[src/rtl/boot_image_sender.sv]
// boot_image_sender: streams a WORDS x 16-bit image over 8N1 UART (high byte
// first) to the CPU bootloader, and optionally verifies the echoed dump.
// Optional feature macro: BOOT_SENDER_VERIFY_EN (rx receiver + compare).
// Ports: clk; rst (async, active high); ce (clock enable); start;
//   img_adr/img_data (combinational image ROM); tx/rx (UART lines);
//   busy, done, error, err_adr (status, error only with verify).
module boot_image_sender #(
    parameter int CLKS_PER_BIT = 868,
    parameter int WORDS        = 64,
    parameter int ADR_W        = 6
) (
    input  logic             clk,
    input  logic             rst,
    input  logic             ce,
    input  logic             start,
    output logic [ADR_W-1:0] img_adr,
    input  logic [15:0]      img_data,
    output logic             tx,
    input  logic             rx,
    output logic             busy,
    output logic             done,
    output logic             error,
    output logic [ADR_W-1:0] err_adr
);
    localparam int CW = $clog2(CLKS_PER_BIT);
    localparam logic [CW-1:0]    CNT_MAX  = CW'(CLKS_PER_BIT - 1);
    localparam logic [ADR_W-1:0] ADR_LAST = ADR_W'(WORDS - 1);

    typedef enum logic [3:0] {
        IDLE, LOAD, TX_HI, TX_LO, NEXT, RX_HI, RX_LO, CMP, DONE
    } state_t;

    state_t           state_q, state_d;
    logic [ADR_W-1:0] adr_q, adr_d;
    logic [15:0]      hold_q, hold_d;
    logic [CW-1:0]    cnt_q, cnt_d;
    logic [3:0]       bit_q, bit_d;
    logic             tx_q, tx_d;
    logic             busy_q, busy_d;
    logic             done_q, done_d;
    logic             cnt_last;
    logic [3:0]       nxt_bit;
    logic [7:0]       tx_byte;

`ifdef BOOT_SENDER_VERIFY_EN
    localparam logic [CW-1:0] CNT_MID = CW'(CLKS_PER_BIT / 2);
    logic             rx_s1_q, rx_s2_q, rx_prev_q;
    logic             act_q, act_d;
    logic [7:0]       rsh_q, rsh_d;
    logic [7:0]       rhi_q, rhi_d;
    logic             ferr_q, ferr_d;
    logic             err_q, err_d;
    logic [ADR_W-1:0] eadr_q, eadr_d;
`endif

    always_comb begin
        state_d  = state_q;
        adr_d    = adr_q;
        hold_d   = hold_q;
        cnt_d    = cnt_q;
        bit_d    = bit_q;
        tx_d     = tx_q;
        busy_d   = busy_q;
        done_d   = done_q;
        cnt_last = (cnt_q == CNT_MAX);
        nxt_bit  = bit_q + 4'd1;
        tx_byte  = (state_q == TX_HI) ? hold_q[15:8] : hold_q[7:0];
`ifdef BOOT_SENDER_VERIFY_EN
        act_d    = act_q;
        rsh_d    = rsh_q;
        rhi_d    = rhi_q;
        ferr_d   = ferr_q;
        err_d    = err_q;
        eadr_d   = eadr_q;
`endif
        if (ce) begin
            unique case (state_q)
                IDLE: begin
                    tx_d  = 1'b1;
                    adr_d = '0;
                    if (start) begin
                        busy_d  = 1'b1;
                        done_d  = 1'b0;
`ifdef BOOT_SENDER_VERIFY_EN
                        err_d   = 1'b0;
                        eadr_d  = '0;
`endif
                        state_d = LOAD;
                    end
                end
                LOAD: begin
                    hold_d  = img_data;
                    tx_d    = 1'b0;
                    cnt_d   = '0;
                    bit_d   = '0;
                    state_d = TX_HI;
                end
                TX_HI, TX_LO: begin
                    if (!cnt_last) begin
                        cnt_d = cnt_q + 1'b1;
                    end else begin
                        cnt_d = '0;
                        if (bit_q == 4'd9) begin
                            bit_d = '0;
                            if (state_q == TX_HI) begin
                                // Low byte start bit follows the stop bit directly.
                                tx_d    = 1'b0;
                                state_d = TX_LO;
                            end else begin
                                // tx stays at the stop level through NEXT/LOAD.
                                state_d = NEXT;
                            end
                        end else begin
                            bit_d = nxt_bit;
                            tx_d  = (bit_q == 4'd8) ? 1'b1 : tx_byte[bit_q[2:0]];
                        end
                    end
                end
                NEXT: begin
                    if (adr_q == ADR_LAST) begin
`ifdef BOOT_SENDER_VERIFY_EN
                        adr_d   = '0;
                        act_d   = 1'b0;
                        ferr_d  = 1'b0;
                        state_d = RX_HI;
`else
                        state_d = DONE;
`endif
                    end else begin
                        adr_d   = adr_q + 1'b1;
                        state_d = LOAD;
                    end
                end
`ifdef BOOT_SENDER_VERIFY_EN
                RX_HI, RX_LO: begin
                    if (!act_q) begin
                        // The edge-detect cycle already counts as bit phase 1.
                        if (!rx_s2_q && rx_prev_q) begin
                            act_d = 1'b1;
                            cnt_d = CW'(1);
                            bit_d = '0;
                        end
                    end else begin
                        cnt_d = cnt_last ? '0 : cnt_q + 1'b1;
                        if (cnt_last) begin
                            bit_d = nxt_bit;
                        end
                        if (cnt_q == CNT_MID) begin
                            if (bit_q == 4'd9) begin
                                // Finish at mid stop bit so the next start edge is seen.
                                act_d = 1'b0;
                                if (!rx_s2_q) begin
                                    ferr_d = 1'b1;
                                end
                                if (state_q == RX_HI) begin
                                    rhi_d   = rsh_q;
                                    state_d = RX_LO;
                                end else begin
                                    state_d = CMP;
                                end
                            end else if (bit_q != 4'd0) begin
                                rsh_d = {rx_s2_q, rsh_q[7:1]};
                            end
                        end
                    end
                end
                CMP: begin
                    if ((({rhi_q, rsh_q} != img_data) || ferr_q) && !err_q) begin
                        err_d  = 1'b1;
                        eadr_d = adr_q;
                    end
                    ferr_d = 1'b0;
                    if (adr_q == ADR_LAST) begin
                        state_d = DONE;
                    end else begin
                        adr_d   = adr_q + 1'b1;
                        state_d = RX_HI;
                    end
                end
`endif
                DONE: begin
                    busy_d  = 1'b0;
                    done_d  = 1'b1;
                    adr_d   = '0;
                    state_d = IDLE;
                end
                default: state_d = IDLE;
            endcase
        end
    end

    always_ff @(posedge clk or posedge rst) begin
        if (rst) begin
            state_q   <= IDLE;
            adr_q     <= '0;
            hold_q    <= '0;
            cnt_q     <= '0;
            bit_q     <= '0;
            tx_q      <= 1'b1;
            busy_q    <= 1'b0;
            done_q    <= 1'b0;
`ifdef BOOT_SENDER_VERIFY_EN
            rx_s1_q   <= 1'b1;
            rx_s2_q   <= 1'b1;
            rx_prev_q <= 1'b1;
            act_q     <= 1'b0;
            rsh_q     <= '0;
            rhi_q     <= '0;
            ferr_q    <= 1'b0;
            err_q     <= 1'b0;
            eadr_q    <= '0;
`endif
        end else begin
            state_q   <= state_d;
            adr_q     <= adr_d;
            hold_q    <= hold_d;
            cnt_q     <= cnt_d;
            bit_q     <= bit_d;
            tx_q      <= tx_d;
            busy_q    <= busy_d;
            done_q    <= done_d;
`ifdef BOOT_SENDER_VERIFY_EN
            if (ce) begin
                rx_s1_q   <= rx;
                rx_s2_q   <= rx_s1_q;
                rx_prev_q <= rx_s2_q;
            end
            act_q     <= act_d;
            rsh_q     <= rsh_d;
            rhi_q     <= rhi_d;
            ferr_q    <= ferr_d;
            err_q     <= err_d;
            eadr_q    <= eadr_d;
`endif
        end
    end

    assign img_adr = adr_q;
    assign tx      = tx_q;
    assign busy    = busy_q;
    assign done    = done_q;

`ifdef BOOT_SENDER_VERIFY_EN
    assign error   = err_q;
    assign err_adr = eadr_q;
`else
    logic unused_rx;
    assign unused_rx = rx;
    assign error     = 1'b0;
    assign err_adr   = '0;
`endif

endmodule
[config.mk]
export PLATFORM = ihp-sg13g2
export DESIGN_NAME = boot_image_sender
export DESIGN_NICKNAME = d
export VERILOG_FILES = /design/src/rtl/boot_image_sender.sv
export SDC_FILE = /design/constraint.sdc
export NUM_CORES = 1
export LEC_CHECK = 0
export BUFFER_PORTS_ARGS = -buffer_cell sg13g2_buf_1
export CAP_MARGIN = 20
export CORE_MARGIN = 20
export CORE_UTILIZATION = 45
export DETAILED_ROUTE_END_ITERATION = 6
export PLACE_DENSITY = 0.78
export SYNTH_ARGS = -nofsm -noshare
export SYNTH_HDL_FRONTEND = slang
export SYNTH_SLANG_ARGS = --single-unit
[constraint.sdc]
create_clock -name clk -period 2.5 [get_ports clk]
set_input_delay 0.5 -clock clk [delete_from_list [all_inputs] [get_ports clk]]
set_output_delay 0.5 -clock clk [all_outputs]
set_load 0.02 [all_outputs]
==> metrics.txt, run 1 <==
area occupied by registers 0.002107 mm²; Port Buffers 28; post-route worst setup slack 1.054 ns; Final Cycle Share 0.5784; Metal4 routed WL 168 µm; DP Area 0.004267 mm²; Critical Path Sink Type register; clk sinks 43; DRT Metal2 WL 3.498 mm; Worst Max-Slew Pin Slew 0.3179 ns; multi-input logic area 0.001749 mm²; syn_area_per_cell 17.97 µm²; fin cells 272; final setup TNS 0 ns; Initial Utilization 0.4734; ANT nets after route 0; CTS resizes 0; dpl cells 258; Final Instance Area 0.004425 mm²; Die H 135.0 µm; max-fanout violation count 0; htree depth 3; largest net degree at the start of global routing 9; slowest cell on the critical path dfrbpq_1; CP dominant cell by count buf_1; root buf cell buf_4; register area share after synthesis 0.5188; I/O pins 37; post-DP HPWL 4.922 mm; Max FO, Critical Path 8; crit-path leading delay family simple AND/OR/NAND/NOR gates; GPL Wtd Cong 0.4923; nets 290; CTS buffer count 9; synthesized area 0.004061 mm²; Initial DRC Count 120; Slew Limit Fails 0; kind of critical path register to register; Cell Rows 24; CP Launch Point state_q[3]; Ys Warns 1; first-pass GRT wire length 10.02 mm; Post-CTS Setup Repair Bufs 0; wire per inst 22.99 µm; Critical Path RT 2.61 ns; DRC errors left 0; Final Skew 0.007049 ns; Die X 135.0 µm; fraction of layout cells with a size suffix above 1 0.06985; Mapped Cells 226; n_diodes 0; Peak Freq 691.5 MHz; MaxCap Viol Count 0; Power Density 496.5 mW/mm²; buffers plus inverters on the worst setup path 2; DR pass1 iterations 4; insertion delay to the later sink of the worst-skew pair 0.23 ns; Clock Tree Buf Depth 2; Critical Path, Cell by Cell nor2_1, nand2_1, nor3_2, buf_1, buf_1, mux2_1; vias 1581; Max VDD drop 5675 µV; tap cells 0; #FFs+latches synth 43; final wirelength 6.252 mm; Place WS 0.8678 ns; Final Hold Viols 0; GRT Residual Overflow 0; DIE AREA 0.01822 mm²; Reg-to-Reg End hold_q[7]; vias in the first global route 1620; status finished, final reports clean; Layout area overhead 8.981%; CP endpoint hold_q[7]; Min Clock Period, post-route 1.446 ns; critical path depth in cells 6; Metal3 wire len 2.584 mm; DR vias/cell 5.813; setup violators final 0; RSZ-0062 raised after global routing false; worst reg-to-reg path cell count 6; leak pwr 276.9 nW; Global Route Usage Sum 0.05084; max incr delay on CP 0.24 ns; Slew headroom 0.8732; total core area 0.008578 mm²; startpoint type of the worst setup path register; initial antenna violation count 0; CTS tree done; Critical R2R Launch state_q[3]; Main synth FF type dfrbpq_1; Hold Crit Class register to register; Reg2Reg Setup Slack 1.05 ns; Netlist cell types 33; FILL cells 486; Reg clk slew, reported paths 0.04 ns; hold_buf cts 0; Worst Path Arrival 1.56 ns
==> through the flow <==
step / hold slack, ns / utilization / total power, mW
2_1_floorplan: 0.2788 / - / 1.813
3_3_place_gp: 0.2743 / 0.4975 / 1.898
3_5_place_dp: 0.2876 / 0.4975 / 1.921
4_1_cts: 0.3000 / 0.5159 / 2.214
5_1_grt: 0.3197 / 0.5159 / 2.314
6_report: 0.2972 / 0.5159 / 2.197
==> placed cells by master, fill, tap and decap left out, types with 9 or more instances in the layout <==
master / count
buf_1: 39
buf_4: 9
dfrbpq_1: 43
inv_1: 18
mux2_1: 19
nand2_1: 21
nand4_1: 9
nor2_1: 22
o21ai_1: 19
==> where the power goes <==
| part | total, mW | switching [mW] | internal (mW) |
|---|---|---|---|
| Sequential | 1.35 | 0.113 | 1.24 |
| Clock | 0.293 | 0.154 | 0.138 |
| Combinational | 0.552 | 0.284 | 0.268 |
==> sequential cells by signal (all words and copies together), names as in the netlist <==
register	flops
bit_q	4
busy	1
cnt_q	10
done	1
hold_q	16
img_adr	6
state_q	4
tx	1
==> layout make-up <==
cell class	count	area share
inverters	14	0.01763
clock buffers	9	0.02952
tie cells	7	0.01148
flip-flops and latches	43	0.4760
clock inverters	5	0.006150
repair buffers	39	0.06396
multi-input cells	155	0.3952
==> kinds of logic (layout without fill, tap and decap cells) <==
logic type      count (synthesis)  count (layout)  share of synthesized area
simple gates                   92              92                     0.2154
flops                          43              43                     0.5188
mux                            21              21                     0.1037
buf+inv                        27              67                    0.04871
other cells                     1               7                   0.001787
xor+xnor                        9               9                    0.03217
compound gates                 33              33                    0.07951
==> synthesized netlist by cell type, drive strengths merged, types with 4 or more instances <==
cell type,instances,share of area
nand2,23,0.043
nand2b,7,0.016
o21ai,19,0.042
nand3,6,0.013
nor2,23,0.042
nand3b,5,0.016
inv,14,0.019
xor2,6,0.021
a21oi,7,0.016
buf,13,0.029
mux2,19,0.085
nor3,4,0.014
and2,4,0.0089
dfrbpq,43,0.52
nand4,9,0.024
==> worst min-delay path by stage <==
stage,startpoint,endpoint,slack (ns),cells after the start
final,busy,busy,0.30,2
after global routing,busy,busy,0.32,2
after CTS,busy,busy,0.30,2
after detailed placement,busy,busy,0.29,2
after global placement,busy,busy,0.27,2
after floorplan,hold_q[10],hold_q[10],0.28,2
==> metal layers <==
layer / track usage / share of wire
Metal4: 0 / 0.027
Metal2: 0.1356 / 0.56
Metal3: 0.07533 / 0.41
Metal5: 0 / 0
==> worst min-delay path: stages, from the launching register on <==
cell and delay (ns):
dfrbpq_1 0.18, inv_1 0.04, a22oi_1 0.05
No activity file was read; power rests on OpenSTA's default activity.
==> run 2: changes to the inputs <==
==> constraint.sdc (replaced) <==
create_clock -name clk -period 1.4 [get_ports clk]
set_input_delay 0.28 -clock clk [delete_from_list [all_inputs] [get_ports clk]]
set_output_delay 0.28 -clock clk [all_outputs]
set_load 0.02 [all_outputs]
==> run 2 against run 1 <==
Net effect: sequential power grew 78%; total power grew 81%; core utilization grew 1.1 points; setup slack lost 0.93 ns; via count grew 4.1%; die area is the same; wire length shrank 0.38%; global-route usage is essentially flat; cell area grew 2.1%; count of clock-buffer cells in the layout is the same.
==> metrics.txt, run 2 (same netlist as run 1, synthesis figures left out) <==
final wirelength 6.228 mm; post-route worst setup slack 0.1285 ns; GPL Wtd Cong 0.4927; kind of critical path register to register; RSZ-0062 raised after global routing false; max-fanout violation count 0; status finished, final reports clean; MaxCap Viol Count 0; Clock Tree Buf Depth 2; clock power share 0.132; fraction of layout cells with a size suffix above 1 0.08156; slowest cell on the critical path dfrbpq_1; Switching Share 0.2508; commonest non-fill, non-tap cell in the layout buf_1; insertion delay to the later sink of the worst-skew pair 0.24 ns; htree depth 3; Final Skew 0.006212 ns; Final Cycle Share 0.9082; power consumption 3.971 mW; Critical R2R Launch state_q[2]; Min Clock Period, post-route 1.272 ns; Port Buffers 28; Worst Path Arrival 1.37 ns; ANT nets after route 0; CTS resizes 0; worst reg-to-reg path cell count 6; Critical Path RT 1.50 ns; initial antenna violation count 0; CP Launch Point state_q[2]; Max FO, Critical Path 7; root buf cell buf_4; total core area 0.008578 mm²; setup violators final 0; vias 1646; DR pass1 iterations 4; Initial Utilization 0.4734; DRC errors left 0; CP dominant cell by count nor2_1; GRT Residual Overflow 0; Peak Freq 786.4 MHz; combinational share of power 0.263; startpoint type of the worst setup path register; Power Density 878.5 mW/mm²; post-DP HPWL 4.891 mm; Cell Rows 24; max incr delay on CP 0.24 ns; tap cells 0; CTS tree done; switching power 995.8 µW; DP Area 0.004362 mm²; clk sinks 43; Most flops, register hold_q; Flop pwr share 0.605; Post-CTS Setup Repair Bufs 0; CTS buffer count 9; largest net degree at the start of global routing 9; DR vias/cell 5.837; Critical Path, Cell by Cell nor2_1, nand2_1, nor2_1, and4_1, a221oi_1, o21ai_1; DIE AREA 0.01822 mm²; Global Route Usage Sum 0.05045; Final Instance Area 0.004520 mm²; Hold Path Stages 3; Die X 135.0 µm; Critical Path Sink Type register; end-of-flow core utilization 0.5269; vias in the first global route 1608; Layout area overhead 11.30%; Hold Crit Class input pin to register; I/O pins 37; nets 300; Reg clk slew, reported paths 0.04 ns; Slew Limit Fails 0; design internal power 2.975 mW; Die H 135.0 µm; FILL cells 493; Reg-to-Reg End bit_q[3]; Place WS 0.09383 ns; wire per inst 22.09 µm; max reg flops 16; hold_buf cts 0; Reg2Reg Setup Slack 0.13 ns; Worst Max-Slew Pin Slew 0.2761 ns; Max VDD drop 10840 µV; Initial DRC Count 114; Slew headroom 0.8899; Final Hold Viols 0; commonest non-fill, non-tap cells in the layout buf_1 (45), dfrbpq_1 (43), nor2_1 (22); first-pass GRT wire length 10.00 mm; Worst Hold Path EP hold_q[10]; leak pwr 272.9 nW; Hold Startpoint img_data[10]; n_diodes 0; final setup TNS 0 ns
run 2: through the flow:
stage          instances  hold WS, ns
2_1_floorplan        232       0.2788
3_3_place_gp         268       0.2759
3_5_place_dp         268       0.2859
4_1_cts              282       0.1956
5_1_grt              282       0.1849
6_report             282       0.1991
run 2: worst max-delay path, delay by kind of cell, from the launching register on:
| kind | cells | cell delay, ns |
|---|---|---|
| AND/OR/NAND/NOR | 4 | 0.70 |
| flip-flops | 1 | 0.24 |
| AO/OA/AOI/OAI | 2 | 0.21 |
run 2: final cells by class:
| class | count | area, µm² | share of cell area |
|---|---|---|---|
| multi-input cells | 155 | 1749 | 0.3870 |
| clock buffers | 9 | 130.6 | 0.02890 |
| repair buffers | 49 | 377.4 | 0.08350 |
| inverters | 14 | 78.02 | 0.01726 |
| flip-flops and latches | 43 | 2107 | 0.4661 |
| clock inverters | 5 | 27.22 | 0.006022 |
| tie cells | 7 | 50.80 | 0.01124 |
run 2: power by group through the flow:
stage	Combinational, mW	Clock [mW]	Sequential [mW]
after global placement	1.02	0	2.42
after detailed placement	1.05	0	2.43
final	1.04	0.525	2.40
after floorplan	0.860	0	2.38
after CTS	1.05	0.536	2.41
after global routing	1.15	0.591	2.44
run 2: layer usage:
metal | wire (µm) | global-route usage | vias to the layer above
Metal5 | 0 | 0 | -
Metal4 | 114 | 0 | 0
Metal3 | 2613 | 0.07513 | 27
Metal2 | 3500 | 0.1341 | 707
Metal1 | - | - | 912
run 2: worst max path at each step:
stage | end | cells past startpoint
global placement | cnt_q[9] | 7
detailed placement | cnt_q[6] | 7
finish | bit_q[3] | 6
CTS | bit_q[3] | 6
global route | cnt_q[9] | 6
floorplan | bit_q[0] | 1
==> run 3: changes to the inputs <==
--- a/config.mk
+++ b/config.mk
@@ -10,6 +10,7 @@
 export CORE_MARGIN = 20
 export CORE_UTILIZATION = 45
 export DETAILED_ROUTE_END_ITERATION = 6
+export MAX_ROUTING_LAYER = Metal4
 export PLACE_DENSITY = 0.78
 export SYNTH_ARGS = -nofsm -noshare
 export SYNTH_HDL_FRONTEND = slang
==> run 3 against run 2 <==
Net effect: first-iteration DRC count decreased by 24%; combinational power about the same; die area unchanged; non-clock buffer count unchanged; cell count unchanged; fmax decreased by 0.91%; critical endpoint unchanged; register-to-register slack about the same; wire length increased by 0.19%; global-route usage increased by 2.0 points; clock power about the same; highest routed layer unchanged; clock skew increased by 0.00062 ns; core utilization unchanged.
==> metrics.txt, run 3 (same netlist as run 1, synthesis figures left out) <==
Min Clock Period, post-route 1.283 ns; final wirelength 6.240 mm; ANT nets after route 0; MaxCap Viol Count 0; Critical Path Sink Type register; htree depth 3; max reg flops 16; Die X 135.0 µm; Slew Limit Fails 0; Post-CTS Setup Repair Bufs 0; insertion delay to the later sink of the worst-skew pair 0.23 ns; leak pwr 272.9 nW; hold_buf cts 0; DR pass1 iterations 4; CTS tree done; GPL Wtd Cong 0.6074; n_diodes 0; RSZ-0062 raised after global routing false; final setup TNS 0 ns; Worst Path Arrival 1.38 ns; CTS resizes 0; commonest non-fill, non-tap cell in the layout buf_1; Cell Rows 24; Clock Tree Buf Depth 2; Worst Max-Slew Pin Slew 0.2862 ns; Critical Path RT 1.49 ns; kind of critical path register to register; FILL cells 493; Port Buffers 28; Die H 135.0 µm; Reg clk slew, reported paths 0.04 ns; vias 1637; total core area 0.008578 mm²; CTS buffer count 9; Final Skew 0.006832 ns; setup violators final 0; Initial Utilization 0.4734; largest net degree at the start of global routing 9; nets 300; startpoint type of the worst setup path register; clk sinks 43; DRC errors left 0; fraction of layout cells with a size suffix above 1 0.08156; Max VDD drop 10820 µV; Final Instance Area 0.004520 mm²; Slew headroom 0.8859; tap cells 0; Layout area overhead 11.30%; Initial DRC Count 87; vias in the first global route 1628; post-DP HPWL 4.891 mm; Final Hold Viols 0; Final Cycle Share 0.9166; max-fanout violation count 0; Max FO, Critical Path 7; status finished, final reports clean; Hold Crit Class input pin to register; Peak Freq 779.3 MHz; Most flops, register hold_q; DIE AREA 0.01822 mm²; Global Route Usage Sum 0.07018; wire per inst 22.13 µm; first-pass GRT wire length 10.02 mm; commonest non-fill, non-tap cells in the layout buf_1 (45), dfrbpq_1 (43), nor2_1 (22); Power Density 879.0 mW/mm²; DR vias/cell 5.805; GRT Residual Overflow 0; root buf cell buf_4; initial antenna violation count 0; DP Area 0.004362 mm²; I/O pins 37
-- run 3: cell counts in the layout (fill, tap and decap cells not counted) --
No cell type changed its count.
-- run 3: final cells by class --
cell class	instances	area (µm²)	area share
Clock inverter	5	27.22	0.006022
Multi-Input combinational cell	155	1749	0.3870
Tie cell	7	50.80	0.01124
Inverter	14	78.02	0.01726
Sequential cell	43	2107	0.4661
Timing Repair Buffer	49	377.4	0.08350
Clock buffer	9	130.6	0.02890
-- run 3: worst paths after layout --
check                              from    endpoint  slack (ns)  depth (start not counted)
max reg2reg                  state_q[2]    bit_q[3]        0.12                          6
min                        img_data[10]  hold_q[10]        0.20                          3
min reg2reg                        busy        busy        0.30                          2
max                          state_q[2]    bit_q[3]        0.12                          6
max in group asynchronous           rst  hold_q[15]        0.69                          4
min in group asynchronous           rst  state_q[3]        0.36                          2
-- run 3: worst max-delay path: stages (launching register included) --
cell	delay [ns]
dfrbpq_1	0.24
nor2_1	0.16
nand2_1	0.11
nor2_1	0.20
and4_1	0.23
a221oi_1	0.09
o21ai_1	0.12
-- run 3: per-layer routing --
layer	wire length, µm	global-route usage	vias up
Metal5	0	-	-
Metal4	49	0	0
Metal3	2628	0.07948	16
Metal2	3563	0.1280	711
Metal1	-	-	910
-- run 3: per-stage QoR --
stage	worst slack [ns]	util	total power [mW]	hold slack, ns	instances
2_1_floorplan	0.1622	-	3.237	0.2788	232
3_3_place_gp	0.1354	0.5085	3.444	0.2759	268
3_5_place_dp	0.09383	0.5085	3.474	0.2859	268
4_1_cts	0.1233	0.5269	3.992	0.1956	282
5_1_grt	0.03639	0.5269	4.184	0.1846	282
6_report	0.1168	0.5269	3.973	0.2043	282
-- run 3: power by group --
part           internal (mW)  switching [mW]
logic                  0.516           0.531
clock network          0.247           0.275
registers               2.21           0.192
total                   2.97           0.998
